--- src/rtl/mips_pkg.sv ---
// Shared encodings for the multicycle MIPS core: opcodes, functs, ALU selects and
// the controller state and ALU-class enums.
package mips_pkg;

  localparam logic [5:0] OpRtype = 6'h00;
  localparam logic [5:0] OpJ     = 6'h02;
  localparam logic [5:0] OpBeq   = 6'h04;
  localparam logic [5:0] OpBne   = 6'h05;
  localparam logic [5:0] OpAddi  = 6'h08;
  localparam logic [5:0] OpAndi  = 6'h0C;
  localparam logic [5:0] OpOri   = 6'h0D;
  localparam logic [5:0] OpXori  = 6'h0E;
  localparam logic [5:0] OpLw    = 6'h23;
  localparam logic [5:0] OpSw    = 6'h2B;

  localparam logic [5:0] FnSll  = 6'h00;
  localparam logic [5:0] FnSrl  = 6'h02;
  localparam logic [5:0] FnSra  = 6'h03;
  localparam logic [5:0] FnSllv = 6'h04;
  localparam logic [5:0] FnSrlv = 6'h06;
  localparam logic [5:0] FnSrav = 6'h07;
  localparam logic [5:0] FnAdd  = 6'h20;
  localparam logic [5:0] FnAddu = 6'h21;
  localparam logic [5:0] FnSub  = 6'h22;
  localparam logic [5:0] FnSubu = 6'h23;
  localparam logic [5:0] FnAnd  = 6'h24;
  localparam logic [5:0] FnOr   = 6'h25;
  localparam logic [5:0] FnXor  = 6'h26;

  localparam logic [3:0] AluAdd  = 4'd0;
  localparam logic [3:0] AluSub  = 4'd1;
  localparam logic [3:0] AluSll  = 4'd2;
  localparam logic [3:0] AluSrl  = 4'd3;
  localparam logic [3:0] AluSllv = 4'd4;
  localparam logic [3:0] AluSrlv = 4'd5;
  localparam logic [3:0] AluSra  = 4'd6;
  localparam logic [3:0] AluAnd  = 4'd7;
  localparam logic [3:0] AluOr   = 4'd8;
  localparam logic [3:0] AluXor  = 4'd9;
  localparam logic [3:0] AluSrav = 4'd11;

  typedef enum logic [3:0] {
    StRst, StFetch, StDecode, StMemAdr, StMemRd, StMemWb, StMemWr,
    StRtExe, StRtWb, StIExe, StIWb, StBranch, StJump, StTrap
  } state_e;

  typedef enum logic [2:0] {
    AluClsNone, AluClsAdd, AluClsSub, AluClsFunct, AluClsImm
  } alu_cls_e;

endpackage

--- src/rtl/mips_alu_decoder.sv ---
// Combinational ALU select decode from (state class, opcode, funct), plus R-type
// legality and whether the instruction traps on signed overflow.
module mips_alu_decoder
  import mips_pkg::*;
(
  input  alu_cls_e    alu_cls,
  input  logic [5:0]  opcode,
  input  logic [5:0]  funct,
  output logic [3:0]  alu_sel,
  output logic        rtype_legal,
  output logic        trap_on_ovf
);

  logic [3:0] funct_sel;
  logic [3:0] imm_sel;

  always_comb begin
    funct_sel   = AluAdd;
    rtype_legal = 1'b1;
    case (funct)
      FnAdd, FnAddu: funct_sel = AluAdd;
      FnSub, FnSubu: funct_sel = AluSub;
      FnSll:         funct_sel = AluSll;
      FnSrl:         funct_sel = AluSrl;
      FnSra:         funct_sel = AluSra;
      FnSllv:        funct_sel = AluSllv;
      FnSrlv:        funct_sel = AluSrlv;
      FnSrav:        funct_sel = AluSrav;
      FnAnd:         funct_sel = AluAnd;
      FnOr:          funct_sel = AluOr;
      FnXor:         funct_sel = AluXor;
      default:       rtype_legal = 1'b0;
    endcase
  end

  always_comb begin
    imm_sel = AluAdd;
    case (opcode)
      OpAndi:  imm_sel = AluAnd;
      OpOri:   imm_sel = AluOr;
      OpXori:  imm_sel = AluXor;
      default: imm_sel = AluAdd;
    endcase
  end

  // Only the signed add/sub forms trap; addu/subu wrap silently.
  assign trap_on_ovf = ((opcode == OpRtype) && ((funct == FnAdd) || (funct == FnSub))) ||
                       (opcode == OpAddi);

  always_comb begin
    alu_sel = AluAdd;
    case (alu_cls)
      AluClsAdd:   alu_sel = AluAdd;
      AluClsSub:   alu_sel = AluSub;
      AluClsFunct: alu_sel = funct_sel;
      AluClsImm:   alu_sel = imm_sel;
      default:     alu_sel = AluAdd;
    endcase
  end

endmodule

--- src/rtl/mips_mc_controller.sv ---
// Main control FSM for the multicycle MIPS datapath: fetch, decode, execute,
// memory and writeback sequencing with overflow and illegal-instruction traps.
module mips_mc_controller
  import mips_pkg::*;
#(
  parameter int unsigned SEL_BITS    = 4,
  parameter bit          MEM_WAIT_EN = 1'b1
) (
  input  logic                clk,
  input  logic                rst,
  input  logic [5:0]          opcode,
  input  logic [5:0]          funct,
  input  logic                zero,
  input  logic                ovf,
  input  logic                mem_ready,
  output logic                iord,
  output logic                mem_write,
  output logic                ir_write,
  output logic                pc_en,
  output logic [1:0]          pc_src,
  output logic                reg_dst,
  output logic                mem_to_reg,
  output logic                reg_write,
  output logic                alu_src_a,
  output logic [1:0]          alu_src_b,
  output logic                imm_zext,
  output logic [SEL_BITS-1:0] alu_sel,
  output logic                exc_ovf,
  output logic                exc_ill
);

  state_e   state_q, state_d;
  logic     cause_ovf_q, cause_ovf_d;
  alu_cls_e alu_cls;
  logic [3:0] dec_sel;
  logic     rtype_legal;
  logic     trap_on_ovf;
  logic     mem_rdy;

  assign mem_rdy = MEM_WAIT_EN ? mem_ready : 1'b1;

  mips_alu_decoder u_alu_decoder (
    .alu_cls     (alu_cls),
    .opcode      (opcode),
    .funct       (funct),
    .alu_sel     (dec_sel),
    .rtype_legal (rtype_legal),
    .trap_on_ovf (trap_on_ovf)
  );

  assign alu_sel = SEL_BITS'(dec_sel);

  always_ff @(posedge clk) begin
    if (rst) begin
      state_q     <= StRst;
      cause_ovf_q <= 1'b0;
    end else begin
      state_q     <= state_d;
      cause_ovf_q <= cause_ovf_d;
    end
  end

  always_comb begin
    state_d     = state_q;
    cause_ovf_d = cause_ovf_q;
    alu_cls     = AluClsNone;
    iord        = 1'b0;
    mem_write   = 1'b0;
    ir_write    = 1'b0;
    pc_en       = 1'b0;
    pc_src      = 2'd0;
    reg_dst     = 1'b0;
    mem_to_reg  = 1'b0;
    reg_write   = 1'b0;
    alu_src_a   = 1'b0;
    alu_src_b   = 2'd0;
    imm_zext    = 1'b0;
    exc_ovf     = 1'b0;
    exc_ill     = 1'b0;
    case (state_q)
      StRst: state_d = StFetch;
      StFetch: begin
        alu_src_b = 2'd1;
        alu_cls   = AluClsAdd;
        if (mem_rdy) begin
          ir_write = 1'b1;
          pc_en    = 1'b1;
          state_d  = StDecode;
        end
      end
      StDecode: begin
        alu_src_b = 2'd3;
        alu_cls   = AluClsAdd;
        case (opcode)
          OpLw, OpSw:                   state_d = StMemAdr;
          OpRtype:                      state_d = rtype_legal ? StRtExe : StTrap;
          OpAddi, OpAndi, OpOri, OpXori: state_d = StIExe;
          OpBeq, OpBne:                 state_d = StBranch;
          OpJ:                          state_d = StJump;
          default:                      state_d = StTrap;
        endcase
        cause_ovf_d = 1'b0;
      end
      StMemAdr: begin
        alu_src_a = 1'b1;
        alu_src_b = 2'd2;
        alu_cls   = AluClsAdd;
        state_d   = (opcode == OpSw) ? StMemWr : StMemRd;
      end
      StMemRd: begin
        iord = 1'b1;
        if (mem_rdy) state_d = StMemWb;
      end
      StMemWb: begin
        mem_to_reg = 1'b1;
        reg_write  = 1'b1;
        state_d    = StFetch;
      end
      StMemWr: begin
        iord      = 1'b1;
        mem_write = 1'b1;
        if (mem_rdy) state_d = StFetch;
      end
      StRtExe: begin
        alu_src_a = 1'b1;
        alu_cls   = AluClsFunct;
        if (ovf && trap_on_ovf) begin
          state_d     = StTrap;
          cause_ovf_d = 1'b1;
        end else begin
          state_d = StRtWb;
        end
      end
      StRtWb: begin
        reg_dst   = 1'b1;
        reg_write = 1'b1;
        state_d   = StFetch;
      end
      StIExe: begin
        alu_src_a = 1'b1;
        alu_src_b = 2'd2;
        alu_cls   = AluClsImm;
        imm_zext  = (opcode == OpAndi) || (opcode == OpOri) || (opcode == OpXori);
        if (ovf && trap_on_ovf) begin
          state_d     = StTrap;
          cause_ovf_d = 1'b1;
        end else begin
          state_d = StIWb;
        end
      end
      StIWb: begin
        reg_write = 1'b1;
        state_d   = StFetch;
      end
      StBranch: begin
        alu_src_a = 1'b1;
        alu_cls   = AluClsSub;
        pc_src    = 2'd1;
        pc_en     = (opcode == OpBne) ? !zero : zero;
        state_d   = StFetch;
      end
      StJump: begin
        pc_src  = 2'd2;
        pc_en   = 1'b1;
        state_d = StFetch;
      end
      StTrap: begin
        exc_ovf = cause_ovf_q;
        exc_ill = !cause_ovf_q;
        state_d = StFetch;
      end
      default: state_d = StRst;
    endcase
  end

endmodule

--- config.mk ---
export PLATFORM = ihp-sg13g2
export DESIGN_NAME = mips_mc_controller
export DESIGN_NICKNAME = d
export VERILOG_FILES = /design/src/rtl/mips_pkg.sv /design/src/rtl/mips_alu_decoder.sv /design/src/rtl/mips_mc_controller.sv
export SDC_FILE = /design/constraint.sdc
export NUM_CORES = 1
export LEC_CHECK = 0
export BUFFER_PORTS_ARGS = -buffer_cell sg13g2_buf_2
export CORE_AREA = 35 35 98 101
export CTS_BUF_LIST = sg13g2_buf_16
export DETAILED_ROUTE_END_ITERATION = 12
export DIE_AREA = 0 0 133 136
export PLACE_DENSITY = 0.73
export SYNTH_ARGS = -nofsm -noshare
export SYNTH_HDL_FRONTEND = slang
export SYNTH_SLANG_ARGS = --single-unit
--- constraint.sdc ---
create_clock -name clk -period 2.65 [get_ports clk]
set_input_delay 0.1325 -clock clk [delete_from_list [all_inputs] [get_ports clk]]
set_output_delay 0.1325 -clock clk [all_outputs]
set_load 0.02 [all_outputs]
--- ihp-sg13g2_excerpts/config.mk ---
# Some lines of ihp-sg13g2/config.mk
# The design's config.mk overrides what is set with ?=.
export DONT_USE_CELLS += \
sg13g2_lgcp_1 \
sg13g2_sighold \
sg13g2_slgcp_1 \
sg13g2_dfrbp_2
export IO_PLACER_V ?= Metal2
export IO_PLACER_H ?= Metal3
export MIN_ROUTING_LAYER    ?= Metal2
export MAX_ROUTING_LAYER    ?= Metal5
--- ihp-sg13g2_excerpts/tech.lef ---
# Some lines of ihp-sg13g2/lef/sg13g2_tech.lef
LAYER Metal1
  TYPE ROUTING ;
  DIRECTION HORIZONTAL ;
  PITCH 0.42 ;
  WIDTH 0.16 ;
END Metal1
LAYER Metal2
  TYPE ROUTING ;
  DIRECTION VERTICAL ;
  PITCH 0.48 ;
  WIDTH 0.20 ;
END Metal2
LAYER Metal3
  TYPE ROUTING ;
  DIRECTION HORIZONTAL ;
  PITCH 0.42 ;
  WIDTH 0.20 ;
END Metal3
LAYER Metal4
  TYPE ROUTING ;
  DIRECTION VERTICAL ;
  PITCH 0.48 ;
  WIDTH 0.20 ;
END Metal4
LAYER Metal5
  TYPE ROUTING ;
  DIRECTION HORIZONTAL ;
  PITCH 0.42 ;
  WIDTH 0.20 ;
END Metal5
# Some lines of ihp-sg13g2/lef/sg13g2_stdcell.lef
SITE CoreSite
  CLASS CORE ;
  SIZE 0.48 BY 3.78 ;
END CoreSite
--- ihp-sg13g2_excerpts/setRC.tcl ---
# Some lines of ihp-sg13g2/setRC.tcl
# kohm/um and pF/um, for estimates until the routed wires are extracted.
set_layer_rc -layer Metal2 -resistance 2.53519E-03 -capacitance 1.69121E-04
set_layer_rc -layer Metal3 -resistance 1.54329E-03 -capacitance 1.82832E-04
set_layer_rc -layer Metal4 -resistance 6.31424E-04 -capacitance 1.66454E-04
set_layer_rc -layer Metal5 -resistance 6.84051E-04 -capacitance 8.57431E-05
set_wire_rc -signal -resistance 2.07259E-03 -capacitance 1.73072E-04
set_wire_rc -clock -resistance 2.48603E-03 -capacitance 1.44812E-04
--- ihp-sg13g2_excerpts/cells.lib ---
/* Excerpt of the cell library that the flow read, with its values unchanged. It holds, for a
   selection of cell families, the type with the most total area after synthesis (run 1). It also
   covers part of the worst setup path after synthesis (run 1). Delay tables are given for some arcs
   of that path. Everything else is left out. */
/* ihp-sg13g2/lib/sg13g2_stdcell_typ_1p20V_25C.lib */
library (sg13g2_stdcell_typ_1p20V_25C) {
  delay_model : table_lookup;
  capacitive_load_unit (1,pf);
  leakage_power_unit : "1pW";
  time_unit : "1ns";
  voltage_unit : "1V";
  input_threshold_pct_fall : 50;
  input_threshold_pct_rise : 50;
  nom_temperature : 25;
  nom_voltage : 1.2;
  output_threshold_pct_fall : 50;
  output_threshold_pct_rise : 50;
  slew_lower_threshold_pct_fall : 20;
  slew_lower_threshold_pct_rise : 20;
  slew_upper_threshold_pct_fall : 80;
  slew_upper_threshold_pct_rise : 80;
  operating_conditions (sg13g2_stdcell_typ_1p20V_25C) {
    process : 1;
    temperature : 25;
    voltage : 1.2;
  }
  lu_table_template (TIMING_DELAY_7x7ds1) {
    variable_1 : input_net_transition;
    variable_2 : total_output_net_capacitance;
  }
  cell (sg13g2_a21oi_1) {
    area : 9.072;
    cell_leakage_power : 114.477;
    pin (Y) {
      direction : "output";
      function : "!((A1*A2)+B1)";
      max_capacitance : 0.3;
    }
    pin (A1) {
      direction : "input";
      capacitance : 0.00301392;
      rise_capacitance : 0.00298592;
      fall_capacitance : 0.00304192;
    }
    pin (A2) {
      direction : "input";
      capacitance : 0.00304949;
      rise_capacitance : 0.00309582;
      fall_capacitance : 0.00300316;
    }
    pin (B1) {
      direction : "input";
      capacitance : 0.00287829;
      rise_capacitance : 0.0029488;
      fall_capacitance : 0.00280779;
    }
  }
  cell (sg13g2_dfrbpq_1) {
    area : 48.9888;
    cell_leakage_power : 510.516;
    pin (Q) {
      direction : "output";
      function : "IQ";
      max_capacitance : 0.3;
      timing () {
        related_pin : "CLK";
        timing_sense : non_unate;
        timing_type : rising_edge;
        cell_rise (TIMING_DELAY_7x7ds1) {
          index_1 ("0.0186, 0.0966, 0.174, 0.3294, 0.6408, 1.263, 2.5074");
          index_2 ("0.001, 0.0234, 0.039, 0.0648, 0.108, 0.18, 0.3");
          values ( \
            "0.156312, 0.221556, 0.264872, 0.336742, 0.456284, 0.655461, 0.98727", \
            "0.193883, 0.259702, 0.303134, 0.374646, 0.494267, 0.693571, 1.02603", \
            "0.219552, 0.28525, 0.328671, 0.400172, 0.519756, 0.718981, 1.05283", \
            "0.258003, 0.323679, 0.367198, 0.438686, 0.558207, 0.75734, 1.0894", \
            "0.313349, 0.378983, 0.422406, 0.494019, 0.613563, 0.812697, 1.14462", \
            "0.389671, 0.455303, 0.498808, 0.570266, 0.689911, 0.889149, 1.22102", \
            "0.492522, 0.55849, 0.601935, 0.673454, 0.793027, 0.992345, 1.32417" \
          );
        }
      }
    }
    pin (CLK) {
      direction : "input";
      capacitance : 0.00276968;
      rise_capacitance : 0.00296935;
      fall_capacitance : 0.00253673;
    }
    pin (D) {
      direction : "input";
      capacitance : 0.00141962;
      rise_capacitance : 0.00140953;
      fall_capacitance : 0.00142972;
    }
    pin (RESET_B) {
      direction : "input";
      capacitance : 0.00508666;
      rise_capacitance : 0.00509659;
      fall_capacitance : 0.00507838;
    }
    ff (IQ,IQN) {
      clear : "RESET_B'";
      clocked_on : "CLK";
      next_state : "D";
    }
  }
  cell (sg13g2_nand4_1) {
    area : 10.8864;
    pin (Y) {
      direction : "output";
      function : "!(A*B*C*D)";
      max_capacitance : 0.3;
      timing () {
        related_pin : "D";
        timing_sense : negative_unate;
        timing_type : combinational;
        cell_fall (TIMING_DELAY_7x7ds1) {
          index_1 ("0.0186, 0.0966, 0.174, 0.3294, 0.6408, 1.263, 2.5074");
          index_2 ("0.001, 0.0234, 0.039, 0.0648, 0.108, 0.18, 0.3");
          values ( \
            "0.0829563, 0.26089, 0.383439, 0.585524, 0.924268, 1.4886, 2.429", \
            "0.108794, 0.289985, 0.412895, 0.615797, 0.954387, 1.51909, 2.45905", \
            "0.1265, 0.313436, 0.436884, 0.639755, 0.978807, 1.54337, 2.48389", \
            "0.15249, 0.354015, 0.480567, 0.684932, 1.02435, 1.58912, 2.53059", \
            "0.187634, 0.422377, 0.557601, 0.77073, 1.11463, 1.68012, 2.62139", \
            "0.228723, 0.531543, 0.685669, 0.918641, 1.28188, 1.86062, 2.80524", \
            "0.284925, 0.693449, 0.885356, 1.15815, 1.56272, 2.18255, 3.1595" \
          );
        }
      }
    }
    pin (A) {
      direction : "input";
      capacitance : 0.00287103;
      rise_capacitance : 0.00290247;
      fall_capacitance : 0.00283958;
    }
    pin (B) {
      direction : "input";
      capacitance : 0.00301034;
      rise_capacitance : 0.00310698;
      fall_capacitance : 0.00291369;
    }
    pin (C) {
      direction : "input";
      capacitance : 0.00302907;
      rise_capacitance : 0.00313842;
      fall_capacitance : 0.00291972;
    }
    pin (D) {
      direction : "input";
      capacitance : 0.00299934;
      rise_capacitance : 0.00312127;
      fall_capacitance : 0.00287742;
    }
  }
  cell (sg13g2_nor2_1) {
    area : 7.2576;
    cell_leakage_power : 82.9235;
    pin (Y) {
      direction : "output";
      function : "!(A+B)";
      max_capacitance : 0.3;
    }
    pin (A) {
      direction : "input";
      capacitance : 0.00304068;
      rise_capacitance : 0.00301218;
      fall_capacitance : 0.00306918;
    }
    pin (B) {
      direction : "input";
      capacitance : 0.00291906;
      rise_capacitance : 0.00299277;
      fall_capacitance : 0.00284534;
    }
  }
  cell (sg13g2_o21ai_1) {
    area : 9.072;
    cell_leakage_power : 126.64;
    pin (Y) {
      direction : "output";
      function : "!((A1+A2)*B1)";
      max_capacitance : 0.3;
    }
    pin (A1) {
      direction : "input";
      capacitance : 0.00337155;
      rise_capacitance : 0.00346418;
      fall_capacitance : 0.00327892;
    }
    pin (A2) {
      direction : "input";
      capacitance : 0.0033406;
      rise_capacitance : 0.00352754;
      fall_capacitance : 0.00315366;
    }
    pin (B1) {
      direction : "input";
      capacitance : 0.00320963;
      rise_capacitance : 0.00329962;
      fall_capacitance : 0.00311964;
    }
  }
}
; The excerpt's cells in the synthesized netlist (run 1)
[synth_cell_usage]
columns = cell_type, n, total_area_um2
row1 = dfrbpq_1, 5, 244.9
row2 = o21ai_1, 14, 127.0
row3 = nor2_1, 17, 123.4
row4 = a21oi_1, 13, 117.9
row5 = nand4_1, 4, 43.5
row6 = types not in the excerpt (27), 95, 1048.6
row7 = all cells, 148, 1705.4

; Slew, load and delay along the worst setup path after synthesis (run 1)
; OpenSTA, ideal clock, no wires.
[synth_path_start]
path_kind = reg-to-output
launch_clock_arrival_ns = 0.0000
[synth_arcs]
columns = cell_type, pins, edge_in_out, in_slew_ns, output_load_pF, cell_delay_ns, out_arrival_ns
row1 = dfrbpq_1, CLK -> Q, rise -> rise, 0.0000, 0.0039, 0.1557, 0.1557
row2 = buf_4, A -> X, rise -> rise, 0.0281, 0.0254, 0.0959, 0.2516
row3 = nor2b_2, B_N -> Y, rise -> rise, 0.0426, 0.0113, 0.1208, 0.3724
row4 = nand4_1, D -> Y, rise -> fall, 0.0653, 0.0106, 0.1758, 0.5482
row5 = or3_1, C -> X, fall -> fall, 0.1652, 0.0057, 0.1778, 0.7260
row6 = nand2_1, B -> Y, fall -> rise, 0.0448, 0.0200, 0.0942, 0.8202
[synth_capture]
arrival_ns = 0.8202
required_time_ns = 2.5175
setup_slack_ns = 1.6973

==> run metrics, run 1 <==
TritonCTS Sinks 5; delay-heaviest family, CP simple AND/OR/NAND/NOR gates; hold_buf cts 0; Cell Area, Placed 1990 um^2; cell taking the most area after synthesis dfrbpq_1; Post-Syn Instances 148; R2R setup slack 1.32 ns; Metal2 wire length 2550 um; Slew Limit Fails 0; Max clock buf depth 2; CP bufs+invs 1; antenna violations before repair 0; Setup violations, final 0; Worst Path Arrival 1.26 ns; htree depth 1; Post-CTS Resized 0; cells on worst reg2reg path 7; worst reg2reg startpoint state_q[0]; DR WL Metal3 2290 um; total CTS buffers 3; Avg Cell Area, Syn 11.5 um^2; die width 133 um; global-route usage over all layers 3.67%; Hold Path Sink state_q[2]; crit-path max FO 7; sequential fraction of the synthesis area 14.4%; Fillers 238; die area 18100 um^2; total grt overflow 0; HP Start rst; max-fanout violation count 0; multi-input logic area 1280 um^2; routed len/inst 25.6 um; antenna viol nets, final 0; Skew-Pair Late Insertion Delay 0.12 ns; Critical-path top delay cell nand4_1; top sig layer Metal4; Detailed Place HPWL 4260 um; detailed-route vias per instance 6.11; CTS Root Cell buf_16; # Taps 0; Seq cells post-synth 5; Cell Area, Synth 1710 um^2; Hold Path Cell Cnt 2; DRC Markers 0; FMAX 0.720 GHz; DRT Wirelength 4930 um; share of layout cells above drive strength 1 23.3%; endpoint type of the worst setup path primary output; relative slew slack 89.4%; CP Launch Type flip-flop; Worst EP required 2.52 ns; worst setup path class flip-flop to primary output; clock skew 0.000521 ns; antenna cells 0; nets@finish 211; Largest stage delay, worst path 0.29 ns; DRT iter0 DRCs 84; count of cell types in the netlist 32; die height 136 um; vias in the first global route 1158; Design Area, Final 2130 um^2; sequential cell area 245 um^2; top-count cell post-synth nor2_1; CP Cell Sequence nor2b_1 -> nand4_1 -> or3_1 -> nand2_1 -> buf_2; via count 1180; R2R Path End state_q[0]; CTS tree done; Worst VDD drop 0.541 mV; Reg clk slew, reported paths 0.02 ns; endpoints failing hold 0; P_leak 115 nW; RSZ-0062 raised after global routing false; Hold Crit Class input pin to flip-flop; Post-synth top flop dfrbpq_1; Rows 16; Area Growth Syn to Fin 24.8%; Tcrit/Tclk final 52.4%; Starting Density 44.8%; outcome finished, final reports clean; min Tclk post-route 1.39 ns; port buffer count 35; Slew @ Worst Pin 0.265 ns; Ys Warns 1; Metal4 wire length 97 um; Synth top area share 14.4%; Post-CTS Setup Inserts 0; TritonRoute pass-1 iters 4; first-pass GRT wire length 7420 um; # IOs 36; maxcap violations 0; Final TNS setup 0 ns; largest net degree at the start of global routing 9; final RePlAce weighted congestion 0.546; core area 3800 um^2; synth top area cells dfrbpq_1, o21ai_1, nor2_1; Post-synth top cells nor2_1, o21ai_1, a21oi_1; Pwr per Cell Area 277 nW/um^2
## worst reg2reg max path, stage by stage (launching register included)
cell and delay [ns]:
dfrbpq_1 0.17, buf_1 0.16, buf_1 0.17, nand2b_1 0.17, o21ai_1 0.13, and2_1 0.11, nor4_1 0.21, nor3_2 0.08
## per-stage QoR
| stage | cells | utilization [%] | setup WS [ns] | hold WS (ns) | total power, mW |
|---|---|---|---|---|---|
| 3_3_place_gp | 189 | 52.2 | 1.42 | 0.323 | 0.380 |
| 3_5_place_dp | 189 | 52.2 | 1.37 | 0.318 | 0.386 |
| 5_1_grt | 193 | 56.0 | 1.14 | 0.208 | 0.620 |
| 4_1_cts | 193 | 56.0 | 1.23 | 0.192 | 0.592 |
| 6_report | 193 | 56.0 | 1.26 | 0.194 | 0.590 |
| 2_1_floorplan | 152 | - | 1.70 | 0.185 | 0.321 |
## layout by cell type (no fill, tap or decap), drive strengths merged
master	count
buf	50
nor2	17
o21ai	14
a21oi	13
nor3	12
and2	11
nand2	9
nand2b	7
and3	5
nand3	5
inv	5
dfrbpq	5
tiehi	5
nor2b	5
nor4	5
nand4	4
a21o	4
or2	3
nand3b	3
xnor2	3
a22oi	3
or3	1
xor2	1
mux2	1
and4	1
a221oi	1
## report_power, final
group / switching [mW] / internal, mW
clock: 0.0386 / 0.165
sequential: 0.0126 / 0.124
combinational: 0.150 / 0.0996
## worst max path at each step
| stage | from | endpoint | slack [ns] | depth (start not counted) |
|---|---|---|---|---|
| 2_1_floorplan | state_q[3] | alu_sel[2] | 1.70 | 5 |
| 3_3_place_gp | state_q[2] | alu_sel[2] | 1.42 | 5 |
| 3_5_place_dp | state_q[0] | state_q[0] | 1.37 | 7 |
| 4_1_cts | state_q[2] | alu_sel[2] | 1.23 | 5 |
| 5_1_grt | state_q[2] | alu_sel[2] | 1.14 | 5 |
| 6_report | state_q[2] | alu_sel[2] | 1.26 | 5 |
## cell families (layout without fill, tap and decap cells)
group	after synthesis	in the layout	share of synthesized area, %
AO/OA/AOI/OAI	35	35	20.1
buffers and inverters	14	55	10.2
multiplexers	1	1	1.06
flip-flops	5	5	14.4
AND/OR/NAND/NOR	88	88	50.4
XOR/XNOR	4	4	3.40
other	1	5	0.426
## sequential cells by signal, indices dropped and copies added, names as in the netlist
signal,flops
state_q,4
cause_ovf_q,1
## area by class of cell
| type | instances | area share, % |
|---|---|---|
| inverter | 4 | 1.02 |
| sequential | 5 | 11.5 |
| clock buffer | 3 | 6.39 |
| clock inverter | 1 | 0.256 |
| timing repair buffer | 47 | 19.0 |
| multi-input combinational | 128 | 60.1 |
| tie | 5 | 1.71 |
## layer usage
layer	GRT usage [%]	vias to the layer above
Metal1	-	608
Metal2	9.28	545
Metal3	5.80	27
Metal4	0	0
Metal5	0	-
Power figures use the tool's default switching activity.
==> inputs of run 2 (changes only) <==
--- a/config.mk
+++ b/config.mk
@@ -5,12 +5,13 @@
 export SDC_FILE = /design/constraint.sdc
 export NUM_CORES = 1
 export LEC_CHECK = 0
+export ABC_AREA = 1
 export BUFFER_PORTS_ARGS = -buffer_cell sg13g2_buf_2
 export CORE_AREA = 35 35 98 101
 export CTS_BUF_LIST = sg13g2_buf_16
 export DETAILED_ROUTE_END_ITERATION = 12
 export DIE_AREA = 0 0 133 136
-export PLACE_DENSITY = 0.73
+export PLACE_DENSITY = 0.67
 export SYNTH_ARGS = -nofsm -noshare
 export SYNTH_HDL_FRONTEND = slang
 export SYNTH_SLANG_ARGS = --single-unit
==> constraint.sdc (replaced) <==
create_clock -name clk -period 1.4 [get_ports clk]
set_input_delay 0.07 -clock clk [delete_from_list [all_inputs] [get_ports clk]]
set_output_delay 0.07 -clock clk [all_outputs]
set_load 0.02 [all_outputs]
==> run metrics, run 2 <==
outcome finished, final reports clean; antenna cells 0; via count 1056; Post-synth top cells nand2_1, nor2_1, inv_1; FMAX 0.844 GHz; Synth top area share 16.2%; die height 136 um; post-synthesis simple-gate area fraction 53.4%; total grt overflow 0; max-fanout violation count 0; # IOs 36; DRT Wirelength 4420 um; count of cell types in the netlist 23; Post-CTS Resized 0; Worst VDD drop 4.00 mV; final RePlAce weighted congestion 0.520; Tcrit/Tclk final 84.7%; antenna viol nets, final 0; antenna violations before repair 0; share of layout cells above drive strength 1 26.1%; DRT iter0 DRCs 43; Detailed Place HPWL 3930 um; placed insts 195; Hold Crit Class input pin to flip-flop; first-pass GRT wire length 6730 um; TritonCTS Sinks 5; Setup violations, final 0; Post-Syn Instances 156; top flop regs state_q x4, cause_ovf_q x1; Reg clk slew, reported paths 0.02 ns; dpl ws 0.333 ns; # Taps 0; Reg power frac 25.7%; maxcap violations 0; Worst EP required 1.33 ns; clock skew 0.000851 ns; nets@finish 217; vias in the first global route 1073; Starting Density 39.7%; Largest register FFs 4; Ys Warns 1; min Tclk post-route 1.19 ns; Cell Area, Synth 1510 um^2; sw frac 37.8%; core area 3800 um^2; relative slew slack 89.8%; Compound-Gate Fraction of Synth Area 14.3%; htree depth 1; detailed-route vias per instance 5.31; Max clock buf depth 2; commonest cells after routing, fill and taps aside buf_2, nor2_1, nand2_1; Rows 16; net switching power 0.457 mW; Internal Pwr Total 0.750 mW; Final TNS setup 0 ns; clock share of power 31.7%; crit-path max FO 5; Slew @ Worst Pin 0.257 ns; Comb power frac 42.6%; Worst Path Arrival 1.12 ns; most common cell after layout, fill and taps aside buf_2; total CTS buffers 3; routed len/inst 22.2 um; endpoint type of the worst setup path primary output; largest net degree at the start of global routing 8; Area Growth Syn to Fin 29.8%; CP Launch Type flip-flop; CTS tree done; port buffer count 35; Skew-Pair Late Insertion Delay 0.12 ns; largest register by flop count state_q; Pwr per Cell Area 615 nW/um^2; Slew Limit Fails 0; Pwr Total 1.21 mW; P_leak 119 nW; worst setup path class flip-flop to primary output; endpoints failing hold 0; TritonRoute pass-1 iters 4; sequential fraction of the synthesis area 16.2%; cell taking the most area after synthesis dfrbpq_1; XOR/XNOR Fraction of Synth Area 0.960%; RSZ-0062 raised after global routing false; die width 133 um; Seq cells post-synth 5; Avg Cell Area, Syn 9.69 um^2; Non-Filler Instances 199; global-route usage over all layers 3.31%; mux cell area share after synthesis 0%; CTS Root Cell buf_16; hold_buf cts 0; Post-CTS Setup Inserts 0; die area 18100 um^2; largest family of logic cells by synthesized area simple AND/OR/NAND/NOR gates; Post-synth top flop dfrbpq_1; setup ws final 0.215 ns; DRC Markers 0; synth top area cells dfrbpq_1, nand2_1, nor2_1
## run 2: changes by cell type in the layout (fill, tap and decap cells not counted), sizes merged, moves of 4 or more
cell,change
nor4,-5
nor2,+16
nand2,+20
inv,+25
nand3,+8
and3,-5
a21oi,-6
buf,-11
nor3,-4
nand2b,-5
and2,-11
## run 2: worst max-delay path, cell delays in order (launching register included)
cell and delay [ns]:
dfrbpq_1 0.27, inv_8 0.04, nor2_2 0.07, inv_2 0.07
nor2_2 0.11, inv_1 0.08, nor2_1 0.11, o21ai_1 0.07
o21ai_1 0.05, buf_2 0.12
## run 2: final timing paths
| check | to | from | cells past startpoint | slack [ns] |
|---|---|---|---|---|
| min | state_q[3] | rst | 2 | 0.07 |
| max reg2reg | state_q[0] | state_q[1] | 7 | 0.28 |
| min reg2reg | cause_ovf_q | cause_ovf_q | 2 | 0.31 |
| max | alu_sel[3] | state_q[0] | 9 | 0.21 |
## run 2: power groups by stage
| stage | clock [mW] | combinational, mW | sequential [mW] |
|---|---|---|---|
| after detailed placement | 0 | 0.510 | 0.308 |
| after CTS | 0.385 | 0.518 | 0.308 |
| after global routing | 0.394 | 0.566 | 0.313 |
| final | 0.382 | 0.514 | 0.310 |
| after floorplan | 0 | 0.398 | 0.291 |
| after global placement | 0 | 0.498 | 0.306 |
## run 2: layout make-up
type | count | area (um^2)
Clock buffer | 3 | 136
Clock inverter | 1 | 5.44
Fill cell | 273 | 1840
Inverter | 29 | 176
Multi-Input combinational cell | 120 | 1040
Sequential cell | 5 | 245
Tie cell | 5 | 36.3
Timing Repair Buffer | 36 | 325
## run 2: through the flow
stage	instance area (um^2)	hold WS, ns	util, %
after floorplan	1540	0.123	-
after global placement	1820	0.193	47.9
after detailed placement	1820	0.197	47.9
after CTS	1960	0.0728	51.6
after global routing	1960	0.0760	51.6
final	1960	0.0735	51.6
## run 2: cell families (layout without fill, tap and decap cells)
kind of cell           after synthesis  in the layout
AND/OR/NAND/NOR                     96             96
buffers and inverters               30             69
AO/OA/AOI/OAI                       23             23
flip-flops                           5              5
other                                1              5
XOR/XNOR                             1              1
## run 2: routing by layer
layer | track usage [%] | up-vias | share of wire [%] | routed length [um]
Metal5 | 0 | - | 0 | 0
Metal4 | 0 | 0 | 1.5 | 65
Metal2 | 8.27 | 456 | 52 | 2310
Metal3 | 5.32 | 21 | 46 | 2050
Metal1 | - | 579 | - | -
==> inputs of run 3 (changes only) <==
==> constraint.sdc (replaced) <==
create_clock -name clk -period 1.1 [get_ports clk]
set_input_delay 0.055 -clock clk [delete_from_list [all_inputs] [get_ports clk]]
set_output_delay 0.055 -clock clk [all_outputs]
set_load 0.02 [all_outputs]
==> run metrics, run 3 (same netlist as run 2, synthesis figures left out) <==
top sig layer Metal4; outcome finished, final reports clean; max-fanout violation count 0; antenna violations before repair 0; via count 1121; Area Growth Syn to Fin 34.1%; hold_buf cts 0; CTS Root Cell buf_16; port buffer count 35; # IOs 36; DR WL Metal3 2210 um; FMAX 0.977 GHz; CTS tree done; worst setup path class flip-flop to primary output; largest net degree at the start of global routing 8; Slew Limit Fails 0; endpoints failing hold 0; # Taps 0; nets@finish 223; Hold Crit Class input pin to flip-flop; Skew-Pair Late Insertion Delay 0.12 ns; relative slew slack 93.5%; CP Launch Type flip-flop; min Tclk post-route 1.02 ns; routed len/inst 22.3 um; vias in the first global route 1112; largest register by flop count state_q; Fillers 264; commonest cells after routing, fill and taps aside buf_2, nand2_1, nor2_1; RSZ-0062 raised after global routing true; htree depth 1; Worst Path Arrival 0.97 ns; Setup violations, final 0; Pwr per Cell Area 778 nW/um^2; top flop regs state_q x4, cause_ovf_q x1; die height 136 um; share of layout cells above drive strength 1 29.8%; maxcap violations 0; Reg clk slew, reported paths 0.02 ns; Rows 16; antenna cells 0; first-pass GRT wire length 6710 um; detailed-route vias per instance 5.47; multi-input logic area 1050 um^2; TritonRoute pass-1 iters 4; TritonCTS Sinks 5; Detailed Place HPWL 3960 um; Slew @ Worst Pin 0.163 ns; die width 133 um; crit-path max FO 5; Starting Density 39.7%; Max clock buf depth 2; total grt overflow 0; core area 3800 um^2; antenna viol nets, final 0; Cell Area, Placed 1850 um^2; Metal4 wire length 69 um; Design Area, Final 2030 um^2; final RePlAce weighted congestion 0.516; dpl ws 0.0647 ns; sequential cell area 252 um^2; endpoint type of the worst setup path primary output; clock skew 0.000610 ns; global-route usage over all layers 3.25%; Worst EP required 1.04 ns; P_leak 117 nW; setup ws final 0.0760 ns; total CTS buffers 3; Final TNS setup 0 ns; Worst VDD drop 6.59 mV; most common cell after layout, fill and taps aside buf_2; Largest register FFs 4; DRT Wirelength 4570 um; Metal2 wire length 2290 um; DRT iter0 DRCs 85; Tcrit/Tclk final 93.1%; DRC Markers 0; die area 18100 um^2
run 3: cell types whose count changed in the layout (fill, tap and decap cells not counted), sizes merged:
cell,previous run,this run
buf,39,45
run 3: layout make-up:
type / count / share of cell area, %
multi-input cells: 120 / 51.7
repair buffers: 42 / 18.2
flip-flops and latches: 5 / 12.4
inverters: 29 / 8.86
clock buffers: 3 / 6.71
tie cells: 5 / 1.79
clock inverters: 1 / 0.269
run 3: worst paths after layout:
| check | from | end | slack, ns | cells after the start |
|---|---|---|---|---|
| max reg2reg | state_q[1] | state_q[0] | 0.10 | 7 |
| min reg2reg | cause_ovf_q | cause_ovf_q | 0.36 | 2 |
| min | rst | state_q[3] | 0.07 | 2 |
| max | state_q[0] | alu_sel[3] | 0.08 | 9 |
run 3: critical path, cell delays in order, from the launching register on:
cell	delay, ns
dfrbpq_2	0.23
inv_8	0.03
nor2_2	0.07
inv_2	0.07
nor2_2	0.10
inv_2	0.06
nor2_2	0.07
o21ai_1	0.06
o21ai_1	0.05
buf_2	0.12
run 3: metrics by stage:
| step | instances | power, mW | hold WS, ns | util [%] |
|---|---|---|---|---|
| final | 205 | 1.58 | 0.0695 | 53.3 |
| after floorplan | 160 | 0.877 | 0.108 | - |
| after CTS | 203 | 1.56 | 0.0682 | 52.5 |
| after global placement | 199 | 1.05 | 0.188 | 48.6 |
| after detailed placement | 199 | 1.06 | 0.191 | 48.6 |
| after global routing | 205 | 1.66 | 0.0759 | 53.3 |
run 3: timing repair:
action                                  in CTS  in global routing
gates resized for setup                      3                  6
endpoints found under the setup margin       3                  3
setup buffers                                0                  2
pin swaps                                    0                  2
run 3: report_power, final:
group	switching, mW	internal (mW)
clock	0.0867	0.398
combinational	0.435	0.250
sequential	0.0670	0.339
run 3: per-layer routing:
metal	GRT usage [%]	vias up
Metal5	0	-
Metal1	-	589
Metal3	5.63	17
Metal4	0	0
Metal2	7.61	515
